**config.mk**
```make
export PLATFORM = asap7
export DESIGN_NAME = regfile_dump
export DESIGN_NICKNAME = d
export VERILOG_FILES = /design/src/rtl/regfile_dump.sv
export SDC_FILE = /design/constraint.sdc
export NUM_CORES = 1
export LEC_CHECK = 0
export ABC_AREA = 1
export ABC_CLOCK_PERIOD_IN_PS = 460
export BUFFER_PORTS_ARGS = -buffer_cell BUFx2_ASAP7_75t_R
export CAP_MARGIN = 15
export CORE_ASPECT_RATIO = 1.25
export CORE_UTILIZATION = 45
export CORNER = BC
export CTS_BUF_LIST = BUFx4_ASAP7_75t_R BUFx8_ASAP7_75t_R BUFx16f_ASAP7_75t_R
export CTS_CLUSTER_DIAMETER = 40
export CTS_CLUSTER_SIZE = 24
export DETAILED_ROUTE_END_ITERATION = 10
export PLACE_DENSITY = 0.72
export SKIP_LAST_GASP = 1
export SLEW_MARGIN = 30
export SYNTH_ARGS = -nofsm -noshare
export SYNTH_HDL_FRONTEND = slang
export SYNTH_SLANG_ARGS = --single-unit
```
**constraint.sdc**
```tcl
# times in ps, capacitances in fF
create_clock -name clk -period 460 [get_ports clk]
set_input_delay 0 -clock clk [delete_from_list [all_inputs] [get_ports clk]]
set_output_delay 0 -clock clk [all_outputs]
set_load 0.5 [all_outputs]
```
**src/rtl/regfile_dump.sv**
```systemverilog
// Sequential reader that walks x0..x(NUM_REGS-1) through one regfile read port and streams
// each (index, value) beat over valid/ready while holding the core stalled.
module regfile_dump #(
  parameter int unsigned NUM_REGS = 32,
  parameter int unsigned XLEN     = 32,
  parameter int unsigned IDX_W    = 5
) (
  input  logic             clk,
  input  logic             rst,
  input  logic             start,
  input  logic             abort,
  output logic             busy,
  output logic             done,
  output logic             core_stall,
  output logic [IDX_W-1:0] rs_addr,
  input  logic [XLEN-1:0]  rv_in,
  output logic             dump_valid,
  input  logic             dump_ready,
  output logic [IDX_W-1:0] dump_idx,
  output logic [XLEN-1:0]  dump_data
);

  typedef enum logic [2:0] {StIdle, StStall, StRead, StSend, StDone} state_e;

  localparam logic [IDX_W-1:0] LastIdx = IDX_W'(NUM_REGS - 1);

  state_e           state_q;
  logic [IDX_W-1:0] idx_q;

  always_ff @(posedge clk or posedge rst) begin
    if (rst) begin
      state_q    <= StIdle;
      idx_q      <= '0;
      busy       <= 1'b0;
      done       <= 1'b0;
      core_stall <= 1'b0;
      rs_addr    <= '0;
      dump_valid <= 1'b0;
      dump_idx   <= '0;
      dump_data  <= '0;
    end else begin
      done <= 1'b0;
      if (state_q != StIdle && abort) begin
        // Abort beats a simultaneous handshake: the in-flight beat is simply dropped.
        state_q    <= StIdle;
        idx_q      <= '0;
        rs_addr    <= '0;
        busy       <= 1'b0;
        core_stall <= 1'b0;
        dump_valid <= 1'b0;
      end else begin
        unique case (state_q)
          StIdle: begin
            idx_q   <= '0;
            rs_addr <= '0;
            if (start) begin
              state_q    <= StStall;
              busy       <= 1'b1;
              core_stall <= 1'b1;
            end
          end
          StStall: state_q <= StRead;
          StRead: begin
            dump_data  <= rv_in;
            dump_idx   <= idx_q;
            dump_valid <= 1'b1;
            state_q    <= StSend;
          end
          StSend: begin
            if (dump_ready) begin
              dump_valid <= 1'b0;
              if (idx_q == LastIdx) begin
                state_q <= StDone;
                done    <= 1'b1;
              end else begin
                idx_q   <= idx_q + 1'b1;
                rs_addr <= idx_q + 1'b1;
                state_q <= StRead;
              end
            end
          end
          StDone: begin
            state_q    <= StIdle;
            busy       <= 1'b0;
            core_stall <= 1'b0;
          end
          default: state_q <= StIdle;
        endcase
      end
    end
  end

endmodule

```
==> results.json, run 1 <==
{
  "pwr-share-clk_pct": 16.1,
  "cts_tree": "built",
  "end_kind": "flop",
  "comb_power_share_pct": 44.0,
  "use_m3_pct": 18.4,
  "drtAntennaViolNets": 0,
  "synth_compound_area_share_pct": 14.9,
  "fin_crit_ps": 259,
  "ys_warn_count": 1,
  "rrSetupSlack_ps": 201,
  "avgRoutedWirePerCell_um": 1.46,
  "ys_top_cells_by_count": "48 x DFFASRHQNx1, 48 x INVx1, 40 x AO21x1, 34 x AND3x1, 12 x NOR2x1",
  "m2_length_um": 232,
  "critical_path.top_delay_family": "simple AND/OR/NAND/NOR gates",
  "cts-root-buf": "BUFx4",
  "status": "finished, final reports clean",
  "post_cts.repair.setup_buffers": 0,
  "p_sw_share_pct": 34.0,
  "crit_path_start_kind": "flop",
  "power_frac_seq_pct": 39.8,
  "yosysSeqAreaShare_pct": 52.6,
  "report.final.slew_viol_count": 0,
  "postSynthAreaPerCell_um2": 0.145,
  "use_m2_pct": 15.2,
  "timing.rr.start": "state_q[2]$_DFFE_PP0P_",
  "synthToLayoutAreaGrowth_pct": 45.7,
  "track_usage_pct": 8.13,
  "dpl_worst_slack_ps": 208,
  "hold_violations": 0,
  "fin_nets": 478,
  "holdCritPathClass": "input pin to async pin",
  "worst-endpoint-arrival_ps": 288,
  "final_cells": 512,
  "required_ps": 489,
  "dr_wl_m3_um": 392,
  "ys.flop_type": "DFFASRHQNx1",
  "cts_sinks": 48,
  "drc_errors": 0,
  "synth-xor-area-share_pct": 0.928,
  "slew_headroom_pct": 60.9,
  "p_leak_nw": 22.9,
  "crit_fanout": 42,
  "setup-tns-final_ps": 0,
  "post-dp-hpwl_um": 496,
  "grt_pass1_wl_um": 1220,
  "synth_area_um2": 34.6,
  "grt_use_m4_pct": 2.11,
  "critPathKind": "flop to flop",
  "tightest_slew_ps": 125,
  "wl_um": 745,
  "overflow": 0,
  "yosys.area_share.simple_pct": 21.4,
  "synth_comb_area_leader": "simple AND/OR/NAND/NOR gates",
  "yosysTopAreaCell": "DFFASRHQNx1",
  "clock_skew_ps": 2.81,
  "syn_inst": 238,
  "max_cap_violations": 0,
  "path_cells": "NAND2x2 > NOR2x2 > NAND2x2 > AO21x1",
  "ir_drop_mv": 3.13,
  "die-area_um2": 116,
  "worst_slack_ps": 201,
  "fin_area_um2": 50.4,
  "synthTopCellsByArea": "DFFASRHQNx1 53%, AO21x1 10%, AND3x1 8.6%",
  "clock_latency_ps": 43,
  "internal-power_uw": 393,
  "p_per_area_mw_per_mm2": 11800,
  "fin_util_pct": 68.5,
  "crit_buf_inv": 0,
  "cts-htree-levels": 2,
  "async_flop_share_pct": 100,
  "grt_max_degree": 49,
  "vias": 2828,
  "die_y_um": 11.8,
  "coreArea_um2": 73.5,
  "port_buffers": 82,
  "path_common_cell": "NAND2x2",
  "cpPeakStageDelay_ps": 78,
  "setup_viol": 0,
  "synth-adder-area-share_pct": 0,
  "synth_seq_cells": 48,
  "start_util_pct": 47.0,
  "place_area_um2": 43.7,
  "drtIter0Drc": 37,
  "ys_types": 25,
  "boundaryPins": 83,
  "p_total_uw": 595,
  "die_w_um": 9.84,
  "viasPerCell": 5.52,
  "power.switching_uw": 202,
  "slowest_stage": "NAND2x2",
  "period_share_pct": 56.4,
  "grt_pass1_vias": 2705,
  "fin_hold_ws_ps": 0.167,
  "reg2reg_to": "dump_data[15]$_DFFE_PP0P_",
  "cts_buffer_depth": 2,
  "rsz0062_at_grt": "false",
  "synth_top_area_share_pct": 52.6,
  "fmax_mhz": 3860,
  "dr_wl_m4_um": 60,
  "layout-drive-gt1-share_pct": 43.2,
  "gp_congestion": 0.519,
  "rows": 35,
  "reg2reg_depth": 4,
  "dr.pass1.iters": 2,
  "dpl.cell_count": 426,
  "n_antenna_cell": 0,
  "clkTransAtPathRegs_ps": 19,
  "cts_made_buffers": 5,
  "busiest_layer": "M3"
}
worst min-delay path, delay by kind of cell:
family,cells,cell delay (ps)
buffers and inverters,4,70
power by group through the flow:
stage          clock [mW]  combinational, mW  sequential (mW)
6_report           0.0961              0.262            0.237
5_1_grt             0.101              0.277            0.239
4_1_cts            0.0969              0.263            0.237
3_5_place_dp            0              0.247            0.241
3_3_place_gp            0              0.246            0.240
2_1_floorplan           0              0.172            0.239
worst max-delay path by stage:
stage	from	endpoint	slack, ps	cells after the start
final	state_q[2]$_DFFE_PP0P_	dump_data[15]$_DFFE_PP0P_	201	4
after global routing	state_q[2]$_DFFE_PP0P_	dump_idx[1]$_DFFE_PP0P_	191	5
after CTS	state_q[2]$_DFFE_PP0P_	dump_idx[2]$_DFFE_PP0P_	204	5
after detailed placement	state_q[2]$_DFFE_PP0P_	dump_idx[4]$_DFFE_PP0P_	208	5
after global placement	state_q[2]$_DFFE_PP0P_	dump_data[3]$_DFFE_PP0P_	214	4
after floorplan	state_q[1]$_DFFE_PP0P_	idx_q[0]$_DFFE_PP0P_	284	6
layout by cell type, fill, tap and decap left out, drive strengths merged, types with 2 or more instances in the layout:
master       n
AND3        34
DFFASRHQN   48
OAI21        5
NOR2        16
AO21        40
NAND2       11
NOR3         2
INV         53
NAND3        6
TIEHI       48
BUF        168
OA21         2
AOI21        4
registers in the layout, indices dropped and copies added, names as in the netlist:
name / cells
dump_data: 32
dump_idx: 5
idx_q: 5
state_q: 3
core_stall: 1
done: 1
dump_valid: 1
cell families after synthesis:
logic type      Yosys count
other cells               1
flops                    48
simple gates             69
xor+xnor                  2
buf+inv                  64
compound gates           54
cell type report:
| class | instances | area (um2) |
|---|---|---|
| Inverter | 52 | 2.46 |
| Multi-Input combinational cell | 125 | 12.9 |
| Clock inverter | 1 | 0.0729 |
| Tap cell | 70 | 2.04 |
| Timing Repair Buffer | 161 | 11.8 |
| Tie cell | 48 | 2.10 |
| Clock buffer | 7 | 0.860 |
| Sequential cell | 48 | 18.2 |
| Fill cell | 410 | 23.1 |
timing repair:
item / 4_1_cts / 5_1_grt
endpoints found under the hold margin: 91 / 0
hold buffers: 78 / 0
resized for setup: 0 / 0
per-layer routing:
| metal | up-vias | part of all wire [%] |
|---|---|---|
| M3 | 195 | 53 |
| M6 | 0 | 0 |
| M2 | 1468 | 31 |
| M4 | 61 | 8.1 |
| M5 | 0 | 7.9 |
| M7 | - | 0 |
| M1 | 1104 | - |
Power figures use the tool's default switching activity.
==> run 2, diff against run 1 <==
ABC_CLOCK_PERIOD_IN_PS = 249   (was 460)
clock period = 249 ps   (was 460 ps; I/O delays follow)
==> run 2 against run 1 <==
Sequential power is 85% higher. Critical path type unchanged. Sequential share of layout area barely moved. Highest routed layer unchanged. Largest cell class unchanged. Routed wire length increased by 0.13%. Via count down 2.4%. Final cell count down 0.20%.
==> results.json, run 2 (synthesis gave the netlist of run 1 again) <==
{
  "critPathKind": "flop to flop",
  "boundaryPins": 83,
  "gp_congestion": 0.514,
  "grt_pass1_wl_um": 1230,
  "reg_top3": "dump_data x32, dump_idx x5, idx_q x5",
  "cts-htree-levels": 2,
  "drc_errors": 0,
  "clock_skew_ps": 3.29,
  "worst-endpoint-arrival_ps": 235,
  "use_m2_pct": 15.8,
  "p_total_mw": 1.10,
  "period_share_pct": 82.5,
  "post_cts.repair.setup_buffers": 0,
  "busiest_layer": "M3",
  "crit_path_start_kind": "flop",
  "cts_sinks": 48,
  "report.final.slew_viol_count": 0,
  "cpPeakStageDelay_ps": 66,
  "cts_made_buffers": 5,
  "dr_wl_m3_um": 384,
  "largest_reg_flops": 32,
  "avgRoutedWirePerCell_um": 1.46,
  "ir_drop_mv": 5.76,
  "fmax_mhz": 4870,
  "holdCritPathClass": "input pin to async pin",
  "max_cap_violations": 0,
  "tightest_slew_ps": 123,
  "vias": 2761,
  "regMostFlops": "dump_data",
  "fin_area_um2": 50.3,
  "slowest_stage": "DFFASRHQNx1",
  "slew_headroom_pct": 61.5,
  "rows": 35,
  "final_cell_mix": "159 x BUFx2, 48 x INVx1, 48 x DFFASRHQNx1, 48 x TIEHIx1, 40 x AO21x1",
  "layout-drive-gt1-share_pct": 43.1,
  "clkTransAtPathRegs_ps": 20,
  "m2_length_um": 244,
  "overflow": 0,
  "use_m3_pct": 18.0,
  "wl_um": 746,
  "place_area_um2": 43.8,
  "dr.pass1.iters": 3,
  "die-area_um2": 116,
  "n_antenna_cell": 0,
  "path_cells": "NAND2x2 > NOR2x2 > NAND2x2 > AO21x1",
  "path_common_cell": "NAND2x2",
  "drtIter0Drc": 96,
  "worst_slack_ps": 43.6,
  "clock_latency_ps": 43,
  "cts_tree": "built",
  "die_y_um": 11.8,
  "fin_nets": 478,
  "hold_violations": 0,
  "p_per_area_mw_per_mm2": 21800,
  "setup-tns-final_ps": 0,
  "setup_viol": 0,
  "synthToLayoutAreaGrowth_pct": 45.5,
  "crit_fanout": 42,
  "rsz0062_at_grt": "false",
  "required_ps": 279,
  "cts_buffer_depth": 2,
  "start_util_pct": 47.0,
  "grt_pass1_vias": 2740,
  "cts-root-buf": "BUFx4",
  "p_leak_nw": 22.8,
  "coreArea_um2": 73.5,
  "grt_max_degree": 49,
  "port_buffers": 82,
  "die_w_um": 9.84,
  "dpl_worst_slack_ps": 52.1,
  "fin_crit_ps": 205,
  "grt_use_m4_pct": 2.32,
  "dr_wl_m4_um": 61,
  "fin_util_pct": 68.5,
  "post-dp-hpwl_um": 499,
  "layout_commonest_cell": "BUFx2",
  "status": "finished, final reports clean",
  "track_usage_pct": 8.16,
  "drtAntennaViolNets": 0,
  "viasPerCell": 5.40,
  "end_kind": "flop"
}
==> run 2: changes by cell type in the layout (fill, tap and decap cells not counted) <==
cell,before,now
BUFx3,1,2
BUFx2,160,159
INVx3,1,0
==> run 2: path summary, 6_finish.rpt <==
path                                            from                        end  slack (ps)  cells past startpoint
setup / recovery              state_q[2]$_DFFE_PP0P_   dump_data[0]$_DFFE_PP0P_          44                      4
hold / removal                                   rst  dump_data[17]$_DFFE_PP0P_         0.7                      4
setup reg to reg              state_q[2]$_DFFE_PP0P_   dump_data[0]$_DFFE_PP0P_          44                      4
hold reg to reg            dump_data[10]$_DFFE_PP0P_  dump_data[10]$_DFFE_PP0P_          48                      2
max in group asynchronous                        rst  dump_data[27]$_DFFE_PP0P_         223                      4
min in group clk                            rv_in[7]   dump_data[7]$_DFFE_PP0P_         0.9                      5
==> run 2: final cells by class <==
cell class,instances,area [um2]
clock buffer,7,0.860
tie,48,2.10
inverter,52,2.46
tap,70,2.04
timing repair buffer,161,11.8
multi-input combinational,125,12.9
fill,404,23.2
sequential,48,18.2
==> run 2: repair_timing <==
item	CTS	global route
endpoints found under the hold margin	91	3
hold buffers	74	3
resized for setup	0	0
==> run 2: layer usage <==
layer  up-vias  part of all wire [%]
M2        1432                    33
M1        1103                     -
M7           -                     0
M4          61                   8.2
M3         165                    51
M5           0                   7.5
M6           0                     0
==> run 2: critical path, delay by kind of cell (launching register included) <==
family | cells | cell delay [ps]
DFF | 1 | 66
AOI/OAI and AO/OA | 1 | 25
and+or+nand+nor | 3 | 89
==> run 2: where the power goes <==
group	internal (mW)	switching, mW	total, mW
combinational	0.246	0.241	0.487
sequential	0.394	0.0444	0.438
clock	0.0845	0.0880	0.172
total	0.724	0.373	1.10
==> run 2: per-stage QoR <==
| step | cells | hold WS [ps] |
|---|---|---|
| 3_3_place_gp | 427 | 18.3 |
| 3_5_place_dp | 427 | 18.5 |
| 2_1_floorplan | 285 | -0.666 |
| 6_report | 511 | 0.704 |
| 4_1_cts | 508 | 0.0625 |
| 5_1_grt | 511 | 0.00864 |
